### config.mk
export PLATFORM = asap7
export DESIGN_NAME = fetch_unit
export DESIGN_NICKNAME = d
export VERILOG_FILES = /design/src/rtl/fetch_unit.sv
export SDC_FILE = /design/constraint.sdc
export NUM_CORES = 1
export LEC_CHECK = 0
export BUFFER_PORTS_ARGS = -buffer_cell BUFx2_ASAP7_75t_R
export CORE_UTILIZATION = 54
export CORNER = WC
export CTS_BUF_LIST = BUFx4_ASAP7_75t_R BUFx8_ASAP7_75t_R BUFx16f_ASAP7_75t_R
export DETAILED_ROUTE_END_ITERATION = 10
export PLACE_DENSITY = 0.81
export SLEW_MARGIN = 30
export SYNTH_ARGS = -nofsm -noshare
export SYNTH_HDL_FRONTEND = slang
export SYNTH_SLANG_ARGS = --single-unit
### constraint.sdc
# times in ps, capacitances in fF
create_clock -name clk -period 619 [get_ports clk]
set_clock_uncertainty 20 [all_clocks]
set_input_delay 92.85 -clock clk [delete_from_list [all_inputs] [get_ports clk]]
set_output_delay 92.85 -clock clk [all_outputs]
set_load 5 [all_outputs]
### src/rtl/fetch_unit.sv
// Instruction fetch stage: credit-limited sequential fetch into a {pc, instr} FIFO,
// presented to decode over valid/ready, with redirect flushing and stale-response dropping.
module fetch_unit #(
    parameter int              XLEN     = 64,
    parameter logic [XLEN-1:0] RESET_PC = '0,
    parameter int              DEPTH    = 4
) (
    input  logic            clk,
    input  logic            rst,
    output logic            imem_req_valid_o,
    input  logic            imem_req_ready_i,
    output logic [XLEN-1:0] imem_req_addr_o,
    input  logic            imem_rsp_valid_i,
    input  logic [31:0]     imem_rsp_data_i,
    input  logic            redirect_i,
    input  logic [XLEN-1:0] redirect_pc_i,
    output logic            if_valid_o,
    input  logic            if_ready_i,
    output logic [31:0]     if_instr_o,
    output logic [XLEN-1:0] if_pc_o
);
    localparam logic [31:0]   NOP      = 32'h00000013;
    localparam int            CW       = $clog2(DEPTH + 1);
    localparam int            PW       = $clog2(DEPTH);
    localparam logic [CW:0]   DEPTH_C  = (CW + 1)'(DEPTH);
    localparam logic [PW-1:0] LAST_PTR = PW'(DEPTH - 1);

    logic [XLEN-1:0] fetch_pc_q, fetch_pc_d, rsp_pc_q, rsp_pc_d;
    logic [CW-1:0]   outstanding_q, outstanding_d, drop_cnt_q, drop_cnt_d, count_q, count_d;
    logic [PW-1:0]   rd_ptr_q, rd_ptr_d, wr_ptr_q, wr_ptr_d;
    logic [XLEN-1:0] fifo_pc_q    [DEPTH];
    logic [31:0]     fifo_instr_q [DEPTH];
    logic [XLEN-1:0] redir_pc;
    logic [CW:0]     credit_used;
    logic            req_hs, rsp_v, push, pop;

    function automatic logic [PW-1:0] ptr_inc(input logic [PW-1:0] p);
        return (p == LAST_PTR) ? '0 : p + PW'(1);
    endfunction

    // Credits cover both buffered and in-flight words, so responses can never overflow the FIFO.
    assign credit_used      = {1'b0, outstanding_q} + {1'b0, count_q};
    assign imem_req_valid_o = !rst && (credit_used < DEPTH_C);
    assign imem_req_addr_o  = fetch_pc_q;
    assign req_hs           = imem_req_valid_o && imem_req_ready_i;
    assign rsp_v            = imem_rsp_valid_i && !rst;
    assign redir_pc         = redirect_pc_i & ~XLEN'(3);

    assign if_valid_o = (count_q != '0);
    assign if_instr_o = if_valid_o ? fifo_instr_q[rd_ptr_q] : NOP;
    assign if_pc_o    = if_valid_o ? fifo_pc_q[rd_ptr_q] : '0;
    assign pop        = if_valid_o && if_ready_i;
    assign push       = rsp_v && (drop_cnt_q == '0) && !redirect_i;

    always_comb begin
        fetch_pc_d    = fetch_pc_q;
        rsp_pc_d      = rsp_pc_q;
        drop_cnt_d    = drop_cnt_q;
        rd_ptr_d      = rd_ptr_q;
        wr_ptr_d      = wr_ptr_q;
        outstanding_d = outstanding_q + CW'(req_hs) - CW'(rsp_v);
        count_d       = count_q + CW'(push) - CW'(pop);
        if (req_hs)
            fetch_pc_d = fetch_pc_q + XLEN'(4);
        if (rsp_v && (drop_cnt_q != '0))
            drop_cnt_d = drop_cnt_q - CW'(1);
        if (push) begin
            wr_ptr_d = ptr_inc(wr_ptr_q);
            rsp_pc_d = rsp_pc_q + XLEN'(4);
        end
        if (pop)
            rd_ptr_d = ptr_inc(rd_ptr_q);
        // Everything still in flight after this cycle belongs to the old path.
        if (redirect_i) begin
            fetch_pc_d = redir_pc;
            rsp_pc_d   = redir_pc;
            drop_cnt_d = outstanding_q + CW'(req_hs) - CW'(rsp_v);
            count_d    = '0;
            rd_ptr_d   = '0;
            wr_ptr_d   = '0;
        end
    end

    always_ff @(posedge clk) begin
        if (rst) begin
            fetch_pc_q    <= RESET_PC;
            rsp_pc_q      <= RESET_PC;
            outstanding_q <= '0;
            drop_cnt_q    <= '0;
            count_q       <= '0;
            rd_ptr_q      <= '0;
            wr_ptr_q      <= '0;
        end else begin
            fetch_pc_q    <= fetch_pc_d;
            rsp_pc_q      <= rsp_pc_d;
            outstanding_q <= outstanding_d;
            drop_cnt_q    <= drop_cnt_d;
            count_q       <= count_d;
            rd_ptr_q      <= rd_ptr_d;
            wr_ptr_q      <= wr_ptr_d;
        end
    end

    always_ff @(posedge clk) begin
        if (push) begin
            fifo_pc_q[wr_ptr_q]    <= rsp_pc_q;
            fifo_instr_q[wr_ptr_q] <= imem_rsp_data_i;
        end
    end
endmodule

# Word level (Yosys, flattened, before mapping)
# Memories as Yosys holds them, arrays and structs flattened. A register that Yosys moved wholly into a read port is not among the register bits.
# Cells that the tools add are included.
[word_totals]
ff_bits = 141
ram_bits = 384
out_inout_bits = 162
wordCells = 56
mem_count = 2
[mem_list]
columns = ["name", "depth", "width", "rd", "rd_clocked_by_memory_dff", "wr", "line", "source"]
rows = [
  ["fifo_pc_q", 4, 64, 1, 1, 1, "31", "logic [XLEN-1:0] fifo_pc_q [DEPTH];"],
  ["fifo_instr_q", 4, 32, 1, 1, 1, "32", "logic [31:0] fifo_instr_q [DEPTH];"],
]
[op_classes]
add_sub_neg = 10
order_cmp = 1
eq_ne = 2
n_mux = 16
n_reduce_logical = 16
[ops]
columns = ["op", "n"]
rows = [
  ["two-way mux 64 bit", 5],
  ["adder 64 x 3 -> 64 bit (second input constant)", 2],
  ["two-way mux 32 bit", 1],
  ["two-way mux 2 bit", 6],
  ["logical AND 1 bit", 7],
  ["adder 3 x 1 -> 3 bit", 2],
  ["two-way mux 3 bit", 2],
  ["nonzero test 2 bit", 3],
  ["nonzero test 3 bit", 2],
  ["subtractor 3 x 1 -> 3 bit", 2],
  ["adder 2 x 1 -> 2 bit (second input constant)", 2],
  ["adder 3 x 3 -> 4 bit", 1],
  ["== test 2 bit (second input constant)", 2],
  ["< comparator 4 x 3 -> 1 bit (second input constant)", 1],
  ["logical NOT 3 bit", 1],
  ["subtractor 3 x 1 -> 3 bit (second input constant)", 1],
  ["logical NOT 1 bit", 2],
  ["two-way mux 1 bit", 2],
  ["OR reduction 2 bit", 1],
]

# Depth between registers and ports, before layout
# Gate-level depths: netlist of run 1.
[logic_depth]
ltp_word = 7
depth_mapped = 12
ltp_nobuf = 9

# Worst setup path after synthesis of run 1
# No wires, ideal clock.
[synth_timing]
path_kind = "reg-to-reg"
startpoint = "register outstanding_q[1]"
endpoint = "register drop_cnt_q[2]"
arrival_ps = 638.1
required_time_ps = 569.0
slack_ps = -69.1
stages_incl_launch_ff = 13
n_path_buf = 3
synth_period_minus_slack_ps = 688.1
path_cell_list = "DFFHQNx1 -> AOI211x1 -> OR5x1 -> BUFx2 -> BUFx2 -> BUFx2 -> OR2x2 -> AOI21x1 -> FAx1 -> XOR2x2 -> XNOR2x2 -> OA21x2 -> NOR2x1"
[synth_between]
elab_chain_len = 7
[synth_rtl]
columns = ["item", "line", "source"]
rows = [
  ["start: declaration", "29", "logic [CW-1:0] outstanding_q, outstanding_d, drop_cnt_q, drop_cnt_d, count_q, count_d;"],
  ["start signal: assignment", "96", "outstanding_q <= outstanding_d;"],
  ["adder 3 x 3 -> 4 bit", "42", "assign credit_used = {1'b0, outstanding_q} + {1'b0, count_q};"],
  ["< comparator 4 x 3 -> 1 bit", "43", "assign imem_req_valid_o = !rst && (credit_used < DEPTH_C);"],
  ["logical AND 1 bit", "43", ""],
  ["logical AND 1 bit", "45", "assign req_hs = imem_req_valid_o && imem_req_ready_i;"],
  ["adder 3 x 1 -> 3 bit *", "77", "drop_cnt_d = outstanding_q + CW'(req_hs) - CW'(rsp_v);"],
  ["subtractor 3 x 1 -> 3 bit *", "77", ""],
  ["two-way mux 3 bit *", "74", "if (redirect_i) begin"],
  ["end signal: assignment", "97", "drop_cnt_q <= drop_cnt_d;"],
  ["end: declaration", "29", ""],
]
# Mark *: on every way between the ends. The rest lies on a longest branch, timed or not.
# A chain may end at the register's enable or synchronous reset.

==> metrics.md, run 1 <==
| Metric | Value |
|---|---|
| Outcome | `finished, violations left` |
| Failing checks | `setup timing` |
| Worst skew pair latency | `144 ps` |
| First-pass GRT wire length | `13,900 microns` |
| Relative slew slack | `32.5%` |
| Largest net degree at the start of global routing | `74` |
| Worst-path clk slew | `23 ps` |
| Share of cells above drive strength 1 | `42.8%` |
| Crit-path max FO | `7` |
| Die H | `28.5 microns` |
| Post-Route WL | `9170 microns` |
| Grt ovf | `0` |
| H-tree levels | `1` |
| Worst vdd ir | `0.00403 V` |
| Setup ws final | `-20.7 ps` |
| CTS tree | `built` |
| Num CTS Buffers | `29` |
| Setup TNS | `-476 ps` |
| Non-filler cells, final | `3,643` |
| Core Box Area | `702 sq um` |
| Std cell rows | `98` |
| Ys async rst share | `0%` |
| Area leader, netlist | `DFFHQNx1` |
| Port-buffer cells | `257` |
| CTS Root Cell | `BUFx8` |
| Min-Delay Path Class | `input pin to flop` |
| Avg Inst Size Synth | `0.125 sq um` |
| Vias per cell | `7.95` |
| Netlist Area Pre-Place | `381 sq um` |
| Layout Nets | `3,479` |
| Final period util | `103%` |
| Top-count cell post-synth | `DFFHQNx1` |
| Drt pass-1 iters | `4` |
| Vias in the first global route | `26,400` |
| Antenna diodes | `0` |
| Critical path endpoint category | `output port` |
| Tmin final | `640 ps` |
| Warning count from the yosys run | `1` |
| Die area | `815 sq um` |
| Leakage | `6400 nW` |
| I/O pins | `264` |
| RD Place Congestion | `0.571` |
| DR vias | `29,000` |
| Crit Path Class | `flop to output port` |
| Residual DRC | `0` |
| Final core occ | `62.8%` |
| # setup viols final | `66` |
| Fmax | `1560 MHz` |
| Power Dens Cells | `4970 nW/um^2` |
| CTS Sinks | `515` |
| Routed length per instance | `2.52 microns` |
| Final ANT Viol Nets | `0` |
| FILL cells | `3,150` |
| Synth top cells by count | `DFFHQNx1 (515), NAND2x1 (388), BUFx2 (293), INVx1 (288), OA21x2 (281)` |
| DRT iter0 DRCs | `672` |
| Initial core utilization | `54.3%` |
| Crit path arrival time | `527 ps` |
| Final Max Slew Viols | `0` |
| Post-synth top area share | `39.5%` |
| Maxcap violations | `0` |
| Top_reg_cell synth | `DFFHQNx1` |
| Slew @ Worst Pin | `216 ps` |
| Startpoint types | `flop` |
| Clock buffer depth | `3` |
| Distinct cell type count after synthesis | `33` |
| Final Hold Fails | `0` |
| Post-synthesis register bit count | `515` |
| Sequential area share after synthesis | `39.5%` |
| Post-Synthesis Cells | `3,045` |
| Ranking of synthesized cells by area | `DFFHQNx1 (39%), NAND2x1 (8.9%), OA21x2 (7.5%)` |
| Required @ worst endpoint | `506 ps` |
| Die width | `28.5 microns` |
| Tot Pwr | `0.00219 W` |
| Post-DP HPWL | `5990 microns` |
| All-Layer GR Usage | `12.9%` |
| Cells after DPL | `3,389` |
| Area Overhead vs Synth | `15.7%` |
| RSZ-0062 raised after global routing | `yes` |
==> final cells by class <==
cell class	count	area [sq um]	area share [%]
clock inverter	6	0.394	0.0894
timing repair buffer	600	61.0	13.9
clock buffer	47	11.9	2.69
tie	4	0.175	0.0397
multi-input combinational	1937	197	44.7
sequential	515	150	34.1
inverter	288	12.7	2.88
tap	246	7.17	1.63
==> registers in the layout, indices dropped and copies added (netlist names), named ones only <==
register         cells
rd_ptr_q             2
count_q              3
drop_cnt_q           3
fifo_pc_q          248
fifo_instr_q       128
imem_req_addr_o     62
rsp_pc_q            62
outstanding_q        3
wr_ptr_q             2
==> placed cells by master, fill, tap and decap left out, drive strengths merged <==
cell type / count
AO211: 1
NOR3: 2
AOI211: 6
AO21: 163
AND2: 196
AOI21: 122
NAND2: 388
AO221: 13
AND5: 2
FA: 2
OR5: 28
XOR2: 19
OAI22: 4
AND3: 23
BUF: 647
OAI21: 34
AO32: 36
OA211: 197
OR4: 98
OA21: 281
INV: 294
DFFHQN: 515
TIELO: 4
AO22: 25
NOR2: 119
XNOR2: 47
OR2: 29
NAND3: 2
AND4: 5
OR3: 95
==> metrics by stage <==
step | worst slack (ps) | hold WS, ps | cell area, sq um
after CTS | -16.8 | 0.101 | 433
after global placement | 28.0 | 60.6 | 397
after detailed placement | 14.9 | 61.3 | 397
final | -20.7 | 9.07 | 440
after global routing | -34.5 | 3.45 | 440
after floorplan | -12.4 | 59.0 | 381
==> cells by family after synthesis <==
logic type | after synthesis | share of synthesized area [%]
and+or+nand+nor | 987 | 23.4
AOI/OAI and AO/OA | 882 | 25.1
buffers and inverters | 592 | 9.21
DFF | 515 | 39.5
xor gates and xnor gates | 66 | 2.78
adders and majority gates | 2 | 0.107
other | 1 | 0.0115
==> worst paths after layout <==
check	startpoint	to	slack (ps)	depth (start not counted)
max	flop	if_instr_o[0]	-21	6
min	redirect_i	rsp_pc_q[37]	9	3
max reg2reg	rsp_pc_q[5]	rsp_pc_q[63]	33	7
min reg2reg	fifo_pc_q[0][5]	fifo_pc_q[0][5]	61	1
==> worst max-delay path, stage by stage (launching register included) <==
cell and delay [ps]:
DFFHQNx3 120, BUFx6f 45, BUFx12f 33, BUFx16f 36, OA211x2 48, OR3x1 53
BUFx3 41
==> timing repair <==
item,4_1_cts,5_1_grt
gates cloned,17,13
gates resized for setup,301,151
pin swaps,27,66
setup endpoints to repair,95,94
setup buffers,9,3
endpoints found under the hold margin,232,1
hold buffers,159,1
==> power by group <==
| group | total, W | switching (W) | internal, W | leakage [nW] |
|---|---|---|---|---|
| clock | 0.000581 | 0.000266 | 0.000315 | 256 |
| sequential | 0.00108 | 0.000105 | 0.000977 | 1460 |
| combinational | 0.000526 | 0.000217 | 0.000305 | 4680 |
==> routing by layer <==
layer	vias to the layer above	part of all wire, %	wire [microns]	global-route usage [%]
M4	252	14	1260	3.08
M1	10800	-	-	-
M6	0	0.076	7	0
M3	2344	49	4470	26.7
M2	15500	35	3200	30.7
M7	-	0	0	0
M5	6	2.5	229	1.99
No activity file was read; power rests on OpenSTA's default activity.
==> inputs of run 2 (changes only) <==
--- a/config.mk
+++ b/config.mk
@@ -6,11 +6,11 @@
 export NUM_CORES = 1
 export LEC_CHECK = 0
 export BUFFER_PORTS_ARGS = -buffer_cell BUFx2_ASAP7_75t_R
-export CORE_UTILIZATION = 54
+export CORE_UTILIZATION = 36
 export CORNER = WC
-export CTS_BUF_LIST = BUFx4_ASAP7_75t_R BUFx8_ASAP7_75t_R BUFx16f_ASAP7_75t_R
+export CTS_BUF_LIST = BUFx8_ASAP7_75t_R
 export DETAILED_ROUTE_END_ITERATION = 10
-export PLACE_DENSITY = 0.81
+export PLACE_DENSITY = 0.6
 export SLEW_MARGIN = 30
 export SYNTH_ARGS = -nofsm -noshare
 export SYNTH_HDL_FRONTEND = slang
==> constraint.sdc (replaced) <==
# times in ps, capacitances in fF
create_clock -name clk -period 570 [get_ports clk]
set_clock_uncertainty 20 [all_clocks]
set_input_delay 85.5 -clock clk [delete_from_list [all_inputs] [get_ports clk]]
set_output_delay 85.5 -clock clk [all_outputs]
set_load 5 [all_outputs]
==> run 2 against run 1 <==
The flow still finishes with violations (setup timing). Critical path depth shrank 1. Wire length grew 9.2%. First-iteration DRC count shrank 15%. Hold slack gained 0.91 ps. Clock power grew 24%. Critical path type unchanged. Clock-buffer cell count grew 37. Combinational power grew 12%. Final cell count grew 6.1%.
==> metrics.md, run 2 (same netlist as run 1, synthesis figures left out) <==
| Metric | Value |
|---|---|
| Final period util | `106%` |
| # setup viols final | `95 (+44%)` |
| Drt pass-1 iters | `4 (unchanged)` |
| M2 usage | `23.8% (-6.9 points)` |
| Reg2reg end | `drop_cnt_q[2]` |
| Die H | `34.5 microns (+21%)` |
| Hold_sp | `redirect_pc_i[22]` |
| Grt ovf | `0 (unchanged)` |
| Grt peak-use layer | `M2` |
| Residual DRC | `0 (unchanged)` |
| Initial core utilization | `36.2% (-18 points)` |
| Worst-path clk slew | `22 ps (about the same)` |
| Setup ws final | `-35.1 ps (-14.4 ps)` |
| Post-route cell area | `458 sq um (+4.1%)` |
| Failing checks | `setup timing` |
| Worst skew pair latency | `130 ps (-14 ps)` |
| Crit-path max FO | `38 (+31)` |
| Hold path cells | `4 (+1)` |
| RD Place Congestion | `0.548 (-3.9%)` |
| Dpl ws | `-0.384 ps (-15.3 ps)` |
| Crit path buffers/inverters | `3 (-1)` |
| Worst vdd ir | `0.00304 V (-24%)` |
| Leakage | `6800 nW (+6.2%)` |
| Core Box Area | `1050 sq um (+50%)` |
| Die width | `34.5 microns (+21%)` |
| Most flops, register | `fifo_pc_q` |
| Placement Cell Area | `407 sq um (+2.6%)` |
| Vias per cell | `7.45 (-6.3%)` |
| CTS tree | `built` |
| I/O pins | `264 (unchanged)` |
| Slew @ Worst Pin | `170 ps (-45.7 ps)` |
| CTS Root Cell | `BUFx8` |
| Min-Delay Path Class | `input pin to flop` |
| Final Max Slew Viols | `0 (unchanged)` |
| Area of the multi-input gates | `197 sq um (+0.24%)` |
| Clock buffer depth | `3 (unchanged)` |
| Crit path max-delay family | `flip-flops` |
| Worst path cell trace | `BUFx12f -> BUFx16f -> OA211x2 -> OA21x2 -> BUFx6f` |
| All-Layer GR Usage | `9.78% (-3.1 points)` |
| Post-DP HPWL | `6610 microns (+10%)` |
| Final Hold Fails | `0 (unchanged)` |
| Post-Route WL | `10,000 microns (+9.2%)` |
| Critical path endpoint category | `output port` |
| Final ANT Viol Nets | `0 (unchanged)` |
| Layout Nets | `3,619 (+4.0%)` |
| First-pass GRT wire length | `14,600 microns (+5.2%)` |
| M3 track demand over resource | `19.1% (-7.5 points)` |
| Power Dens Cells | `5410 nW/um^2 (+8.9%)` |
| Port-buffer cells | `257 (unchanged)` |
| Largest net degree at the start of global routing | `53 (-28%)` |
| Startpoint types | `flop` |
| Required @ worst endpoint | `465 ps (-42 ps)` |
| Area Overhead vs Synth | `20.4%` |
| Antenna diodes | `0 (unchanged)` |
| Crit Path Class | `flop to output port` |
| Die area | `1190 sq um (+46%)` |
| Relative slew slack | `46.8% (+14 points)` |
| H-tree levels | `3 (+2)` |
| Maxcap violations | `0 (unchanged)` |
| M4 global-route usage | `3.10% (+0.015 points)` |
| DRT iter0 DRCs | `572 (-15%)` |
| Reg2reg start | `count_q[1]` |
| Min-Delay Endpoint | `imem_req_addr_o[22]` |
| Crit path arrival time | `500 ps (-27 ps)` |
| Slowest CP cell | `DFFHQNx3` |
| RSZ-0062 raised after global routing | `yes` |
| Largest stage delay, worst path | `117 ps (-3 ps)` |
| FF+latch area | `150 sq um (unchanged)` |
| Tmin final | `605 ps` |
| CTS Sinks | `515 (unchanged)` |
| Commonest non-fill, non-tap cell in the layout | `DFFHQNx1` |
| Fmax | `1650 MHz` |
| Routed length per instance | `2.59 microns (+2.8%)` |
| Final core occ | `43.6% (-19 points)` |
| Share of cells above drive strength 1 | `45.1% (+2.3 points)` |
| Worst r2r path cells | `11 (+4)` |
| Reg2Reg Setup Slack | `-4 ps (-38 ps)` |
| Outcome | `finished, violations left` |
| Commonest cells after routing, fill and taps aside | `DFFHQNx1 (513), BUFx2 (473), NAND2x1 (355)` |
| Regs by FF count | `fifo_pc_q: 248 flops, fifo_instr_q: 128 flops` |
| Std cell rows | `120 (+22%)` |
| Vias in the first global route | `25,200 (-4.4%)` |
| DR vias | `28,800 (-0.50%)` |
| Max reg flops | `248 (unchanged)` |
| FILL cells | `5,212 (+65%)` |
| Num CTS Buffers | `69 (+140%)` |
-- run 2: worst max path at each step --
stage                      to  slack (ps)  cells past startpoint
2_1_floorplan   drop_cnt_q[2]         -61                     12
3_3_place_gp       count_q[2]          14                     10
3_5_place_dp    if_instr_o[3]        -0.4                      8
4_1_cts           if_pc_o[13]         -42                      6
5_1_grt        if_instr_o[19]         -55                      7
6_report          if_pc_o[47]         -35                      5
-- run 2: worst register-to-register path: cells and delay by family (launching register included) --
family	cells	stage delay, ps
buffers and inverters	2	56
XOR/XNOR	2	114
AO/OA/AOI/OAI	3	85
AND/OR/NAND/NOR	3	159
adder cells (fa/ha/maj)	1	32
flip-flops	1	82
-- run 2: what timing repair did --
| item | in CTS | in global routing |
|---|---|---|
| hold buffers | 149 | 2 |
| hold endpoints to repair | 226 | 2 |
| pin swaps | 70 | 97 |
| resized for setup | 400 | 67 |
| setup endpoints to repair | 95 | 100 |
| setup buffers | 20 | 11 |
| cloned | 29 | 7 |
-- run 2: cell type report --
type / instances / share of cell area [%]
flip-flops and latches: 515 / 32.8
multi-input cells: 1937 / 43.1
clock inverters: 38 / 0.448
inverters: 288 / 2.79
clock buffers: 84 / 3.21
repair buffers: 700 / 15.8
tie cells: 4 / 0.0382
well taps: 301 / 1.91
-- run 2: report_power, final --
group          total [W]  switching [W]  internal (W)
Sequential       0.00117       0.000107       0.00106
Combinational   0.000591       0.000240      0.000347
Clock           0.000719       0.000317      0.000401
Total            0.00248       0.000665       0.00181
-- run 2: per-stage QoR --
stage | power, W | setup TNS, ps | hold slack [ps] | cells
floorplan | 0.00164 | -206 | 59.0 | 3048
global placement | 0.00173 | 0 | 60.6 | 3525
detailed placement | 0.00173 | -0.669 | 61.3 | 3527
CTS | 0.00247 | -2894 | 0.112 | 3847
global route | 0.00256 | -4346 | 0.972 | 3867
finish | 0.00248 | -2271 | 9.97 | 3867
-- run 2: per-layer routing --
layer	share of wire, %	up-vias	routed length (microns)
M1	-	11200	-
M2	42	15900	4160
M3	46	1528	4620
M4	10	203	1030
M5	1.9	0	192
M6	0	0	0
M7	0	-	0
==> inputs of run 3 (changes only) <==
--- a/config.mk
+++ b/config.mk
@@ -5,12 +5,12 @@
 export SDC_FILE = /design/constraint.sdc
 export NUM_CORES = 1
 export LEC_CHECK = 0
-export BUFFER_PORTS_ARGS = -buffer_cell BUFx2_ASAP7_75t_R
 export CORE_UTILIZATION = 36
 export CORNER = WC
 export CTS_BUF_LIST = BUFx8_ASAP7_75t_R
 export DETAILED_ROUTE_END_ITERATION = 10
-export PLACE_DENSITY = 0.6
+export DONT_BUFFER_PORTS = 1
+export PLACE_DENSITY = 0.57
 export SLEW_MARGIN = 30
 export SYNTH_ARGS = -nofsm -noshare
 export SYNTH_HDL_FRONTEND = slang
==> run 3 against run 2 <==
The run still ends with setup timing unresolved. Fmax down 0.49%. Design area down 6.4%. Global-route usage up 0.16 points. Critical path depth down 1. Sequential share of layout area up 2.2 points. Setup slack worse by 3.0 ps. Non-clock buffer count down 174. Combinational power down 5.9%. Hold slack worse by 0.82 ps. Wire length up 1.7%. Sequential power about the same. Critical endpoint is now if_pc_o[62]. Largest cell class unchanged.
==> metrics.md, run 3 (same netlist as run 1, synthesis figures left out) <==
| Metric | Value |
|---|---|
| CTS tree | `built` |
| Non-filler cells, final | `3,689 (-4.6%)` |
| Crit path buffers/inverters | `2 (-1)` |
| Routed length per instance | `2.76 microns (+6.6%)` |
| Required @ worst endpoint | `465 ps (about the same)` |
| Tot Pwr | `0.00242 W (-2.5%)` |
| Relative slew slack | `31.1% (-16 points)` |
| Commonest non-fill, non-tap cell in the layout | `DFFHQNx1` |
| Slew @ Worst Pin | `220 ps (+50.2 ps)` |
| Crit path arrival time | `503 ps (+3 ps)` |
| Layout Nets | `3,446 (-4.8%)` |
| Post-route cell area | `429 sq um (-6.4%)` |
| H-tree levels | `3 (unchanged)` |
| Post-Route WL | `10,200 microns (+1.7%)` |
| DRT iter0 DRCs | `659 (+15%)` |
| Final period util | `107% (+0.52 points)` |
| Std cell rows | `120 (unchanged)` |
| CTS Sinks | `515 (unchanged)` |
| Grt ovf | `0 (unchanged)` |
| Outcome | `finished, violations left` |
| Max reg flops | `248 (unchanged)` |
| Most used cell, CP | `BUFx12f` |
| Failing checks | `setup timing` |
| RD Place Congestion | `0.547 (-0.16%)` |
| Die width | `34.5 microns (unchanged)` |
| Startpoint types | `flop` |
| Commonest cells after routing, fill and taps aside | `DFFHQNx1 (512), BUFx2 (439), NAND2x1 (382)` |
| Worst skew pair latency | `132 ps (+2 ps)` |
| Maxcap violations | `0 (unchanged)` |
| I/O pins | `264 (unchanged)` |
| # setup viols final | `83 (-13%)` |
| Fmax | `1640 MHz (-0.49%)` |
| Clock buffer depth | `3 (unchanged)` |
| Num CTS Buffers | `69 (unchanged)` |
| Slowest CP cell | `DFFHQNx3` |
| Critical path endpoint category | `output port` |
| Area Overhead vs Synth | `12.8%` |
| Antenna diodes | `0 (unchanged)` |
| RSZ-0062 raised after global routing | `yes` |
| Die area | `1190 sq um (unchanged)` |
| Vias per cell | `7.78 (+4.4%)` |
| Crit-path max FO | `50 (+32%)` |
| Final ANT Viol Nets | `0 (unchanged)` |
| First-pass GRT wire length | `14,900 microns (+1.9%)` |
| Regs by FF count | `fifo_pc_q: 248 flops, fifo_instr_q: 128 flops` |
| Die H | `34.5 microns (unchanged)` |
| Placement Cell Area | `384 sq um (-5.6%)` |
| Share of cells above drive strength 1 | `41.5% (-3.6 points)` |
| Port-buffer cells | `0 (-100%)` |
| Post-DP HPWL | `6760 microns (+2.3%)` |
| Drt pass-1 iters | `5 (+1)` |
| Worst-path clk slew | `22 ps (about the same)` |
| Final Hold Fails | `0 (unchanged)` |
| Worst path cell trace | `BUFx12f -> BUFx12f -> OA211x2 -> OA21x2` |
| Vias in the first global route | `26,300 (+4.2%)` |
| Crit Path Class | `flop to output port` |
| Leakage | `5740 nW (-16%)` |
| Residual DRC | `0 (unchanged)` |
| Final Max Slew Viols | `0 (unchanged)` |
| DR vias | `28,700 (-0.43%)` |
| Core Box Area | `1050 sq um (unchanged)` |
| Tmin final | `608 ps (+2.95 ps)` |
| Crit path max-delay family | `flip-flops` |
| Largest stage delay, worst path | `129 ps (+12 ps)` |
| Most flops, register | `fifo_pc_q` |
| Final core occ | `40.8% (-2.8 points)` |
| Worst vdd ir | `0.00340 V (+12%)` |
| Setup ws final | `-38.0 ps (-2.95 ps)` |
| Cells after DPL | `3,244 (-8.0%)` |
| Largest net degree at the start of global routing | `96 (+81%)` |
| WHS | `9.16 ps (-0.817 ps)` |
| Power Dens Cells | `5640 nW/um^2 (+4.1%)` |
| Min-Delay Path Class | `input pin to flop` |
| All-Layer GR Usage | `9.94% (+0.16 points)` |
| FILL cells | `5,045 (-3.2%)` |
| Initial core utilization | `36.2% (unchanged)` |
| CTS Root Cell | `BUFx8` |
## run 3: cell types whose count changed in the layout (fill, tap and decap cells not counted), sizes merged
cell / change
BUF: -178
## run 3: worst min-delay path: stages
cell	delay [ps]
BUFx2	23
AND2x2	31
AO221x1	41
## run 3: final timing paths
path | from | end | slack (ps) | cells after the start
max | flop | if_pc_o[62] | -38 | 4
min | redirect_pc_i[47] | rsp_pc_q[47] | 9 | 3
max reg2reg | rsp_pc_q[17] | rsp_pc_q[62] | -4 | 8
min reg2reg | fifo_pc_q[0][46] | fifo_pc_q[0][46] | 61 | 1
## run 3: layout make-up
cell class | instances | area [sq um] | area share, %
Inverter | 288 | 12.8 | 2.99
Clock buffer | 80 | 14.0 | 3.26
Tap cell | 301 | 8.78 | 2.04
Tie cell | 4 | 0.175 | 0.0408
Timing Repair Buffer | 526 | 45.5 | 10.6
Sequential cell | 515 | 150 | 35.0
Clock inverter | 37 | 1.92 | 0.448
Timing Repair inverter | 1 | 0.102 | 0.0238
Multi-Input combinational cell | 1937 | 196 | 45.6
## run 3: report_power, final
part | total, W | internal (W) | switching (W)
logic | 0.000556 | 0.000316 | 0.000237
registers | 0.00117 | 0.00106 | 0.000105
clock network | 0.000695 | 0.000382 | 0.000313
## run 3: through the flow
step	worst slack, ps	setup TNS (ps)
3_3_place_gp	12.1	0
3_5_place_dp	11.4	0
5_1_grt	-48.8	-2936
4_1_cts	-29.4	-1558
6_report	-38.0	-1102
2_1_floorplan	-61.4	-206
## run 3: repair_timing
action / in CTS / in global routing
setup buffers: 13 / 2
endpoints found under the setup margin: 94 / 123
hold endpoints to repair: 259 / 0
hold buffers: 303 / 0
pin swaps: 27 / 23
gates cloned: 9 / 2
## run 3: metal layers
layer	track usage [%]	wire length (microns)	up-vias
M7	0	0	-
M6	0	0	0
M5	2.08	300	0
M4	3.86	1270	265
M3	19.6	4730	1893
M2	23.1	3870	15700
M1	-	-	10800
